$ cat config.mk
export PLATFORM = ihp-sg13g2
export DESIGN_NAME = mux_tt_scanner_flat
export DESIGN_NICKNAME = d
export VERILOG_FILES = /design/src/rtl/mux_tt_scanner_if.sv /design/src/rtl/mux_tt_scanner.sv /design/src/flat_wrapper.sv
export SDC_FILE = /design/constraint.sdc
export NUM_CORES = 1
export LEC_CHECK = 0
export ABC_AREA = 1
export BUFFER_PORTS_ARGS = -buffer_cell sg13g2_buf_2
export CORE_MARGIN = 20
export CORE_UTILIZATION = 30
export CTS_BUF_LIST = sg13g2_buf_8
export CTS_CLUSTER_DIAMETER = 100
export DETAILED_ROUTE_END_ITERATION = 12
export GPL_TIMING_DRIVEN = 0
export SYNTH_ARGS = -nofsm -noshare
export SYNTH_HDL_FRONTEND = slang
export SYNTH_SLANG_ARGS = --single-unit
$ cat constraint.sdc
create_clock -name clk -period 1.71 [get_ports clk]
set_clock_uncertainty 0.05 [all_clocks]
set_input_delay 0.2565 -clock clk [delete_from_list [all_inputs] [get_ports clk]]
set_output_delay 0.2565 -clock clk [all_outputs]
set_load 0.005 [all_outputs]
$ cat src/rtl/mux_tt_scanner_if.sv
// Bundle between a truth-table scanner and its requester / function unit.
// Requester side (master) drives start, expected and the unit output y;
// scanner side (slave) drives the vector a..d, status and captured results.
interface mux_tt_scanner_if;
  logic        start;
  logic [15:0] expected;
  logic        y;
  logic        a;
  logic        b;
  logic        c;
  logic        d;
  logic        busy;
  logic        done;
  logic [15:0] table_out;
  logic        pass;
  logic [4:0]  err_count;
  logic [3:0]  first_err;
  logic        first_err_valid;

  modport master (
    output start, expected, y,
    input  a, b, c, d, busy, done, table_out, pass, err_count, first_err, first_err_valid
  );

  modport slave (
    input  start, expected, y,
    output a, b, c, d, busy, done, table_out, pass, err_count, first_err, first_err_valid
  );
endinterface

$ cat src/rtl/mux_tt_scanner.sv
// Purpose: walks a 4-input function unit through all 16 vectors, captures y,
//   compares against a latched expected table and reports count/first fail/pass.
// Latency: (SETTLE_CYCLES+1) cycles per vector; done pulses 16*(SETTLE_CYCLES+1)+1
//   cycles after the start edge. Backpressure: none; start is ignored unless idle.
// Ports: clk, rst_n (async active-low), bus (slave modport: start/expected/y in,
//   a..d, busy, done, table_out, pass, err_count, first_err(_valid) out).
module mux_tt_scanner #(
  parameter int SETTLE_CYCLES = 1  // legal range 1..15
) (
  input  logic             clk,
  input  logic             rst_n,
  mux_tt_scanner_if.slave  bus
);

  typedef enum logic [1:0] {IDLE, SETTLE, SAMPLE, DONE} state_t;

  localparam logic [3:0] SETTLE_LAST = 4'(SETTLE_CYCLES - 1);

  state_t      state;
  logic [3:0]  idx;
  logic [3:0]  cnt;
  logic [15:0] exp_q;
  logic        busy_q;
  logic        done_q;
  logic [15:0] table_q;
  logic        pass_q;
  logic [4:0]  err_q;
  logic [3:0]  first_q;
  logic        first_vld_q;

  logic mismatch;
  assign mismatch = (bus.y != exp_q[idx]);

  always_ff @(posedge clk or negedge rst_n) begin
    if (!rst_n) begin
      state       <= IDLE;
      idx         <= 4'd0;
      cnt         <= 4'd0;
      exp_q       <= 16'd0;
      busy_q      <= 1'b0;
      done_q      <= 1'b0;
      table_q     <= 16'd0;
      pass_q      <= 1'b0;
      err_q       <= 5'd0;
      first_q     <= 4'd0;
      first_vld_q <= 1'b0;
    end else begin
      case (state)
        IDLE: begin
          if (bus.start) begin
            exp_q       <= bus.expected;
            table_q     <= 16'd0;
            err_q       <= 5'd0;
            pass_q      <= 1'b0;
            first_q     <= 4'd0;
            first_vld_q <= 1'b0;
            idx         <= 4'd0;
            cnt         <= 4'd0;
            busy_q      <= 1'b1;
            state       <= SETTLE;
          end
        end
        SETTLE: begin
          if (cnt == SETTLE_LAST) begin
            state <= SAMPLE;
          end else begin
            cnt <= cnt + 4'd1;
          end
        end
        SAMPLE: begin
          table_q[idx] <= bus.y;
          if (mismatch) begin
            // At most 16 samples per scan, so 5 bits cannot overflow.
            err_q <= err_q + 5'd1;
            if (!first_vld_q) begin
              first_q     <= idx;
              first_vld_q <= 1'b1;
            end
          end
          if (idx == 4'd15) begin
            busy_q <= 1'b0;
            state  <= DONE;
          end else begin
            idx   <= idx + 4'd1;
            cnt   <= 4'd0;
            state <= SETTLE;
          end
        end
        DONE: begin
          // Two cycles here: the first turns the final err count into pass and
          // raises done; the second drops done. start is ignored throughout,
          // so a held start restarts only from the following IDLE cycle.
          if (!done_q) begin
            done_q <= 1'b1;
            pass_q <= (err_q == 5'd0);
          end else begin
            done_q <= 1'b0;
            idx    <= 4'd0;
            state  <= IDLE;
          end
        end
        default: state <= IDLE;
      endcase
    end
  end

  assign {bus.a, bus.b, bus.c, bus.d} = idx;
  assign bus.busy            = busy_q;
  assign bus.done            = done_q;
  assign bus.table_out       = table_q;
  assign bus.pass            = pass_q;
  assign bus.err_count       = err_q;
  assign bus.first_err       = first_q;
  assign bus.first_err_valid = first_vld_q;

endmodule

$ cat src/flat_wrapper.sv
// flat-port wrapper written by rule: the top's interface ports become plain ports
module mux_tt_scanner_flat 
#(
  parameter int SETTLE_CYCLES = 1                      
)
  (clk, rst_n, bus_start, bus_expected, bus_y, bus_a, bus_b, bus_c, bus_d, bus_busy, bus_done, bus_table_out, bus_pass, bus_err_count, bus_first_err, bus_first_err_valid);
  mux_tt_scanner_if bus_i ();
  input  logic clk;
  input  logic rst_n;
  input wire logic [$bits(bus_i.start)-1:0] bus_start;
  input wire logic [$bits(bus_i.expected)-1:0] bus_expected;
  input wire logic [$bits(bus_i.y)-1:0] bus_y;
  output wire logic [$bits(bus_i.a)-1:0] bus_a;
  output wire logic [$bits(bus_i.b)-1:0] bus_b;
  output wire logic [$bits(bus_i.c)-1:0] bus_c;
  output wire logic [$bits(bus_i.d)-1:0] bus_d;
  output wire logic [$bits(bus_i.busy)-1:0] bus_busy;
  output wire logic [$bits(bus_i.done)-1:0] bus_done;
  output wire logic [$bits(bus_i.table_out)-1:0] bus_table_out;
  output wire logic [$bits(bus_i.pass)-1:0] bus_pass;
  output wire logic [$bits(bus_i.err_count)-1:0] bus_err_count;
  output wire logic [$bits(bus_i.first_err)-1:0] bus_first_err;
  output wire logic [$bits(bus_i.first_err_valid)-1:0] bus_first_err_valid;
  assign bus_i.start = bus_start;
  assign bus_i.expected = bus_expected;
  assign bus_i.y = bus_y;
  assign bus_a = bus_i.a;
  assign bus_b = bus_i.b;
  assign bus_c = bus_i.c;
  assign bus_d = bus_i.d;
  assign bus_busy = bus_i.busy;
  assign bus_done = bus_i.done;
  assign bus_table_out = bus_i.table_out;
  assign bus_pass = bus_i.pass;
  assign bus_err_count = bus_i.err_count;
  assign bus_first_err = bus_i.first_err;
  assign bus_first_err_valid = bus_i.first_err_valid;
  mux_tt_scanner #(.SETTLE_CYCLES(SETTLE_CYCLES)) u_core (.clk(clk), .rst_n(rst_n), .bus(bus_i));
endmodule
==> results of run 1 <==
==> layer usage <==
metal,global-route usage,vias up
Metal2,0.1095,1001
Metal1,-,1170
Metal4,0,0
Metal3,0.08632,18
Metal5,0,-
==> cell type report <==
type                            instances  area (um^2)
Buffer                                  8        150.6
Clock buffer                            9        212.3
Clock inverter                          1        5.443
Fill cell                            1035        10110
Inverter                               18        114.3
Multi-Input combinational cell        205         1918
Sequential cell                        55         2698
Timing Repair Buffer                   74        662.3
==> synthesized netlist by cell type (3+ instances only) <==
library cell,n
nand2_2,6
nand2_1,65
inv_1,15
nor3_1,5
a21oi_1,7
nand3_1,28
nor2_2,5
nand2b_1,4
buf_1,5
o21ai_1,26
nor2b_1,3
nand4_1,5
nor2_1,25
mux2_1,17
dfrbpq_1,55
==> state kept, by name, summed over array words and instances (netlist names) <==
register	count
u_core.bus.table_out	16
u_core.exp_q	16
u_core.bus.err_count	5
u_core.bus.first_err	4
u_core.cnt	4
u_core.idx	4
u_core.state	2
u_core.bus.busy	1
u_core.bus.done	1
u_core.bus.first_err_valid	1
u_core.bus.pass	1
==> stage by stage <==
step                cell area [um^2]    util
finish                          5761  0.3631
global placement                5345  0.3369
detailed placement              5483  0.3456
global route                    5761  0.3631
CTS                             5735  0.3615
floorplan                       4873       -
==> power by group <==
group	internal [mW]	switching, mW
Sequential	2.21	0.134
Combinational	0.529	0.580
Clock	0.389	0.301
==> cell families after synthesis <==
| kind of cell | after synthesis | share of synthesized area |
|---|---|---|
| XOR/XNOR | 2 | 0.005957 |
| flip-flops | 55 | 0.5529 |
| multiplexers | 17 | 0.06329 |
| buffers and inverters | 26 | 0.05436 |
| AO/OA/AOI/OAI | 35 | 0.06701 |
| AND/OR/NAND/NOR | 151 | 0.2565 |
==> worst max-delay path, stage by stage (launching register included) <==
cell      delay (ps)
dfrbpq_2         210
buf_16            80
buf_4            120
nor2_2            50
buf_4            100
nand2_1           40
nand2_1           50
nor2_1            80
nor2b_1           50
nor2_2            70
nand2_1           80
a21oi_2           90
nand2_2           80
buf_8             90
buf_4            100
o21ai_1           90
==> repair_timing <==
item,4_1_cts,5_1_grt
setup endpoints to repair,10,8
pin swaps,1,2
setup buffers,2,1
resized for setup,7,5
==> worst max-delay path by stage <==
stage                              from                    endpoint  slack [ps]  cells after the start
after global routing      u_core.idx[1]     u_core.bus.err_count[4]           5                     15
after floorplan           u_core.idx[1]  u_core.bus.first_err_valid         460                     12
after detailed placement  u_core.idx[0]     u_core.bus.err_count[4]        -350                     15
after CTS                 u_core.idx[0]     u_core.bus.err_count[4]          20                     15
final                     u_core.idx[0]     u_core.bus.err_count[4]         150                     15
after global placement    u_core.idx[1]  u_core.bus.first_err_valid         270                     12
==> results.json, run 1 <==
{
  "status": "complete, no violations",
  "synth_fp_nets": 306,
  "vias_per_cell": 5.916,
  "p_total_mw": 4.139,
  "setup.worst_path.start_class": "register",
  "firstDrtPassIters": 4,
  "rows": 33,
  "h-tree-depth": 3,
  "metal2_length_um": 4855,
  "finalSetupTns_ps": 0,
  "ant_nets": 0,
  "overflow": 0,
  "vias": 2189,
  "hold_viol": 0,
  "drv_fanout": 0,
  "final_cell_mix": "65 x nand2_1, 53 x buf_2, 53 x dfrbpq_1, 28 x nand3_1, 26 x o21ai_1",
  "yosysSeqAreaShare": 0.5529,
  "fin_hold_ws_ps": 220.3,
  "slew_violations": 0,
  "dieArea_um2": 28040,
  "period_minus_slack_ps": 1556,
  "cp.arrival_ps": 1550,
  "instances_no_fill": 370,
  "yosys-top-cells-area": "dfrbpq_1 55%, nand2_1 9.7%, mux2_1 6.3%",
  "yosysWarningCount": 1,
  "setup_viol": 0,
  "rsz0062_at_grt": "no",
  "setup_slack_ps": 154.3,
  "ios": 53,
  "core_um2": 15870,
  "wirelength_um": 9712,
  "final_common_cell": "nand2_1",
  "syn_inst": 286,
  "grt_pass1_vias": 2312,
  "hold_start": "bus_expected[4]",
  "postSynthRegisterBits": 55,
  "clock-sinks": 55,
  "grt_pass1_wl_um": 15000,
  "power_density_nw_per_um2": 718.5,
  "drive_gt1_frac": 0.2378,
  "cts_buffer_depth": 2,
  "dp_hpwl_um": 7742,
  "gp_congestion": 0.5078,
  "r2r-end": "u_core.bus.err_count[4]",
  "grt_max_degree": 9,
  "die_h_um": 167.5,
  "pre_cts_slack_ps": -353.6,
  "clk_latency_ps": 180,
  "route.metal4.wl_um": 76,
  "cts_buffers": 9,
  "rr_worst_depth": 15,
  "r2r_slack_ps": 150,
  "dp_cells": 357,
  "synth_top_area_frac": 0.5529,
  "wl_metal3_um": 4780,
  "yosys.area.top_type": "dfrbpq_1",
  "synthFlopType": "dfrbpq_1",
  "slew_headroom": 0.8896,
  "hold_path_depth": 2,
  "cts.clk_slew.worst_paths_ps": 30,
  "topRoutingLayerUsed": "Metal4",
  "nWellTaps": 0,
  "drc": 0,
  "start_util": 0.3071,
  "hold_buffers": 0,
  "hp-class": "in -> reg",
  "worstMarginPinSlew_ps": 276.7,
  "p_leak_nw": 658.1,
  "required_ps": 1710,
  "syn_area_um2": 4873,
  "die_w_um": 167.5,
  "post-route-period-util": 0.9098,
  "synth_cell_types": 26,
  "cts_root_buffer": "buf_8",
  "critPathKind": "reg -> reg",
  "antenna_cells": 0,
  "ir_worst_vdd_mv": 7.173,
  "endpoint_kind": "register",
  "worstReg2RegStart": "u_core.idx[0]",
  "port_buffers": 52,
  "avgSynthCellArea_um2": 17.04,
  "track_usage": 0.04837,
  "fmax_mhz": 642.8,
  "antenna_found_initial": 0,
  "areaGrowthSynthToFinish_pct": 18.21,
  "drt_iter0_drc": 78,
  "whs_endpoint": "u_core.exp_q[4]",
  "nNetsFinal": 391,
  "maxCapViolCount": 0,
  "cts_tree": "built",
  "worstPathMaxFanout": 8,
  "wl_per_cell_um": 26.25
}
Note: power is estimated with default switching activity, not from simulation.
==> inputs of run 2 (changes only) <==
==> constraint.sdc (replaced) <==
create_clock -name clk -period 2 [get_ports clk]
set_clock_uncertainty 0.05 [all_clocks]
set_input_delay 0.3 -clock clk [delete_from_list [all_inputs] [get_ports clk]]
set_output_delay 0.3 -clock clk [all_outputs]
set_load 0.005 [all_outputs]
==> run 2 against run 1 <==
Non-clock buffer count shrank 2; worst setup slack gained 39 ps; global-route usage barely moved; total power is 15% lower; sequential cell count stayed put; utilization down 0.29 points; sequential share of layout area up 0.31 points; die area unchanged; via count shrank 1.0%; combinational power down 18%; design area shrank 0.79%; largest cell class unchanged.
==> results.json, run 2 (synthesis results as in run 1) <==
{
  "status": "complete, no violations",
  "drc": 0,
  "p_sw_mw": 0.8587,
  "ios": 53,
  "rsz0062_at_grt": "no",
  "die_w_um": 167.5,
  "worstMarginPinSlew_ps": 276.7,
  "slowest_stage": "dfrbpq_1",
  "instances_no_fill": 368,
  "dp_cells": 357,
  "hold_buffers": 0,
  "internal_power_mw": 2.640,
  "cp.arrival_ps": 1800,
  "maxCapViolCount": 0,
  "cts.clk_slew.worst_paths_ps": 30,
  "vias": 2167,
  "worstPathCellList": "buf_16 > buf_2 > nor2_2 > buf_2 > nand2_1 > nand2_1 > nor2_1 > nor2_1 > nor2_2 > nand2_1 > a21oi_2 > nand2_2 > buf_8 > buf_2 > o21ai_1",
  "clk_latency_ps": 180,
  "drv_fanout": 0,
  "nNetsFinal": 389,
  "wl_per_cell_um": 26.31,
  "firstDrtPassIters": 4,
  "dieArea_um2": 28040,
  "antenna_found_initial": 0,
  "final_cell_mix": "65 x nand2_1, 56 x buf_2, 55 x dfrbpq_1, 28 x nand3_1, 26 x o21ai_1",
  "slew_violations": 0,
  "setup.worst_path.start_class": "register",
  "hold_viol": 0,
  "grtUsagemetal4": 0,
  "vias_per_cell": 5.889,
  "clock-sinks": 55,
  "areaGrowthSynthToFinish_pct": 17.27,
  "port_buffers": 52,
  "critical_path.top_delay_family": "buffers and inverters",
  "nWellTaps": 0,
  "ir_worst_vdd_mv": 6.132,
  "worstPathBufferInverterCount": 5,
  "wirelength_um": 9683,
  "endpoint_kind": "register",
  "grt_pass1_vias": 2306,
  "power_density_nw_per_um2": 612.2,
  "grt_use_metal2": 0.1095,
  "cts_root_buffer": "buf_8",
  "grt.busiest_layer": "Metal2",
  "grt_use_metal3": 0.08620,
  "rows": 33,
  "die_h_um": 167.5,
  "cts_tree": "built",
  "swShare": 0.2454,
  "h-tree-depth": 3,
  "cts_buffers": 9,
  "p_total_mw": 3.499,
  "required_ps": 2000,
  "drive_gt1_frac": 0.2283,
  "fmax_mhz": 553.5,
  "core_um2": 15870,
  "grt_max_degree": 9,
  "cts_buffer_depth": 2,
  "overflow": 0,
  "post-route-period-util": 0.9034,
  "clockPowerShare": 0.168,
  "track_usage": 0.04834,
  "dp_hpwl_um": 7742,
  "gp_congestion": 0.5078,
  "p_leak_nw": 659.3,
  "period_minus_slack_ps": 1807,
  "drt_iter0_drc": 91,
  "antenna_cells": 0,
  "p_seq_frac": 0.571,
  "comb_power_share": 0.261,
  "critPathKind": "reg -> reg",
  "slew_headroom": 0.8897,
  "slowest_delay_ps": 220,
  "final_common_cell": "nand2_1",
  "start_util": 0.3071,
  "hp-class": "reg -> reg",
  "grt_pass1_wl_um": 14980,
  "ant_nets": 0,
  "worstPathMaxFanout": 8,
  "setup_viol": 0
}
[run 2: metrics by stage]
stage | util | instance area (um^2) | setup TNS [ps] | hold WS (ps) | worst slack [ps]
5_1_grt | 0.3602 | 5715 | 0 | 246.9 | 1.291
6_report | 0.3602 | 5715 | 0 | 241.3 | 193.2
3_3_place_gp | 0.3369 | 5345 | 0 | 226.1 | 558.2
2_1_floorplan | - | 4873 | 0 | 214.4 | 750.0
3_5_place_dp | 0.3456 | 5483 | -190.6 | 234.5 | -63.57
4_1_cts | 0.3600 | 5712 | 0 | 244.1 | 43.60
[run 2: cell type report]
cell class	count	area, um^2
plain buffers	8	150.6
clock buffers	9	212.3
clock inverters	1	5.443
fillers	1040	10150
inverters	18	114.3
multi-input cells	205	1914
flip-flops and latches	55	2694
repair buffers	72	624.2
[run 2: tightest hold or removal path, cell delays in order (launching register included)]
cell and delay (ps):
dfrbpq_1 180, nand2_1 40, nand2_1 40
[run 2: power groups by stage]
stage / Sequential (mW) / Clock (mW) / Combinational, mW
6_report: 2.00 / 0.589 / 0.912
5_1_grt: 2.02 / 0.645 / 1.02
4_1_cts: 2.00 / 0.613 / 0.915
3_5_place_dp: 2.02 / 0 / 0.909
3_3_place_gp: 2.01 / 0 / 0.863
2_1_floorplan: 1.99 / 0 / 0.628
[run 2: worst paths after layout]
| path | from | endpoint | slack (ps) | cells past startpoint |
|---|---|---|---|---|
| max | u_core.idx[0] | u_core.bus.err_count[4] | 190 | 15 |
| min | u_core.bus.busy | u_core.bus.busy | 240 | 2 |
| max reg2reg | u_core.idx[0] | u_core.bus.err_count[4] | 190 | 15 |
| min reg2reg | u_core.bus.busy | u_core.bus.busy | 240 | 2 |
| max in group asynchronous | rst_n | u_core.bus.table_out[0] | 960 | 4 |
| min in group asynchronous | rst_n | u_core.idx[3] | 380 | 2 |
[run 2: repair_timing]
action,4_1_cts,5_1_grt
resized for setup,2,2
setup buffers,1,0
endpoints found under the setup margin,4,4
[run 2: routing by layer]
| layer | wire (um) | vias up | share of wire |
|---|---|---|---|
| Metal1 | - | 1168 | - |
| Metal4 | 80 | 0 | 0.0083 |
| Metal5 | 0 | - | 0 |
| Metal2 | 4840 | 983 | 0.50 |
| Metal3 | 4762 | 16 | 0.49 |
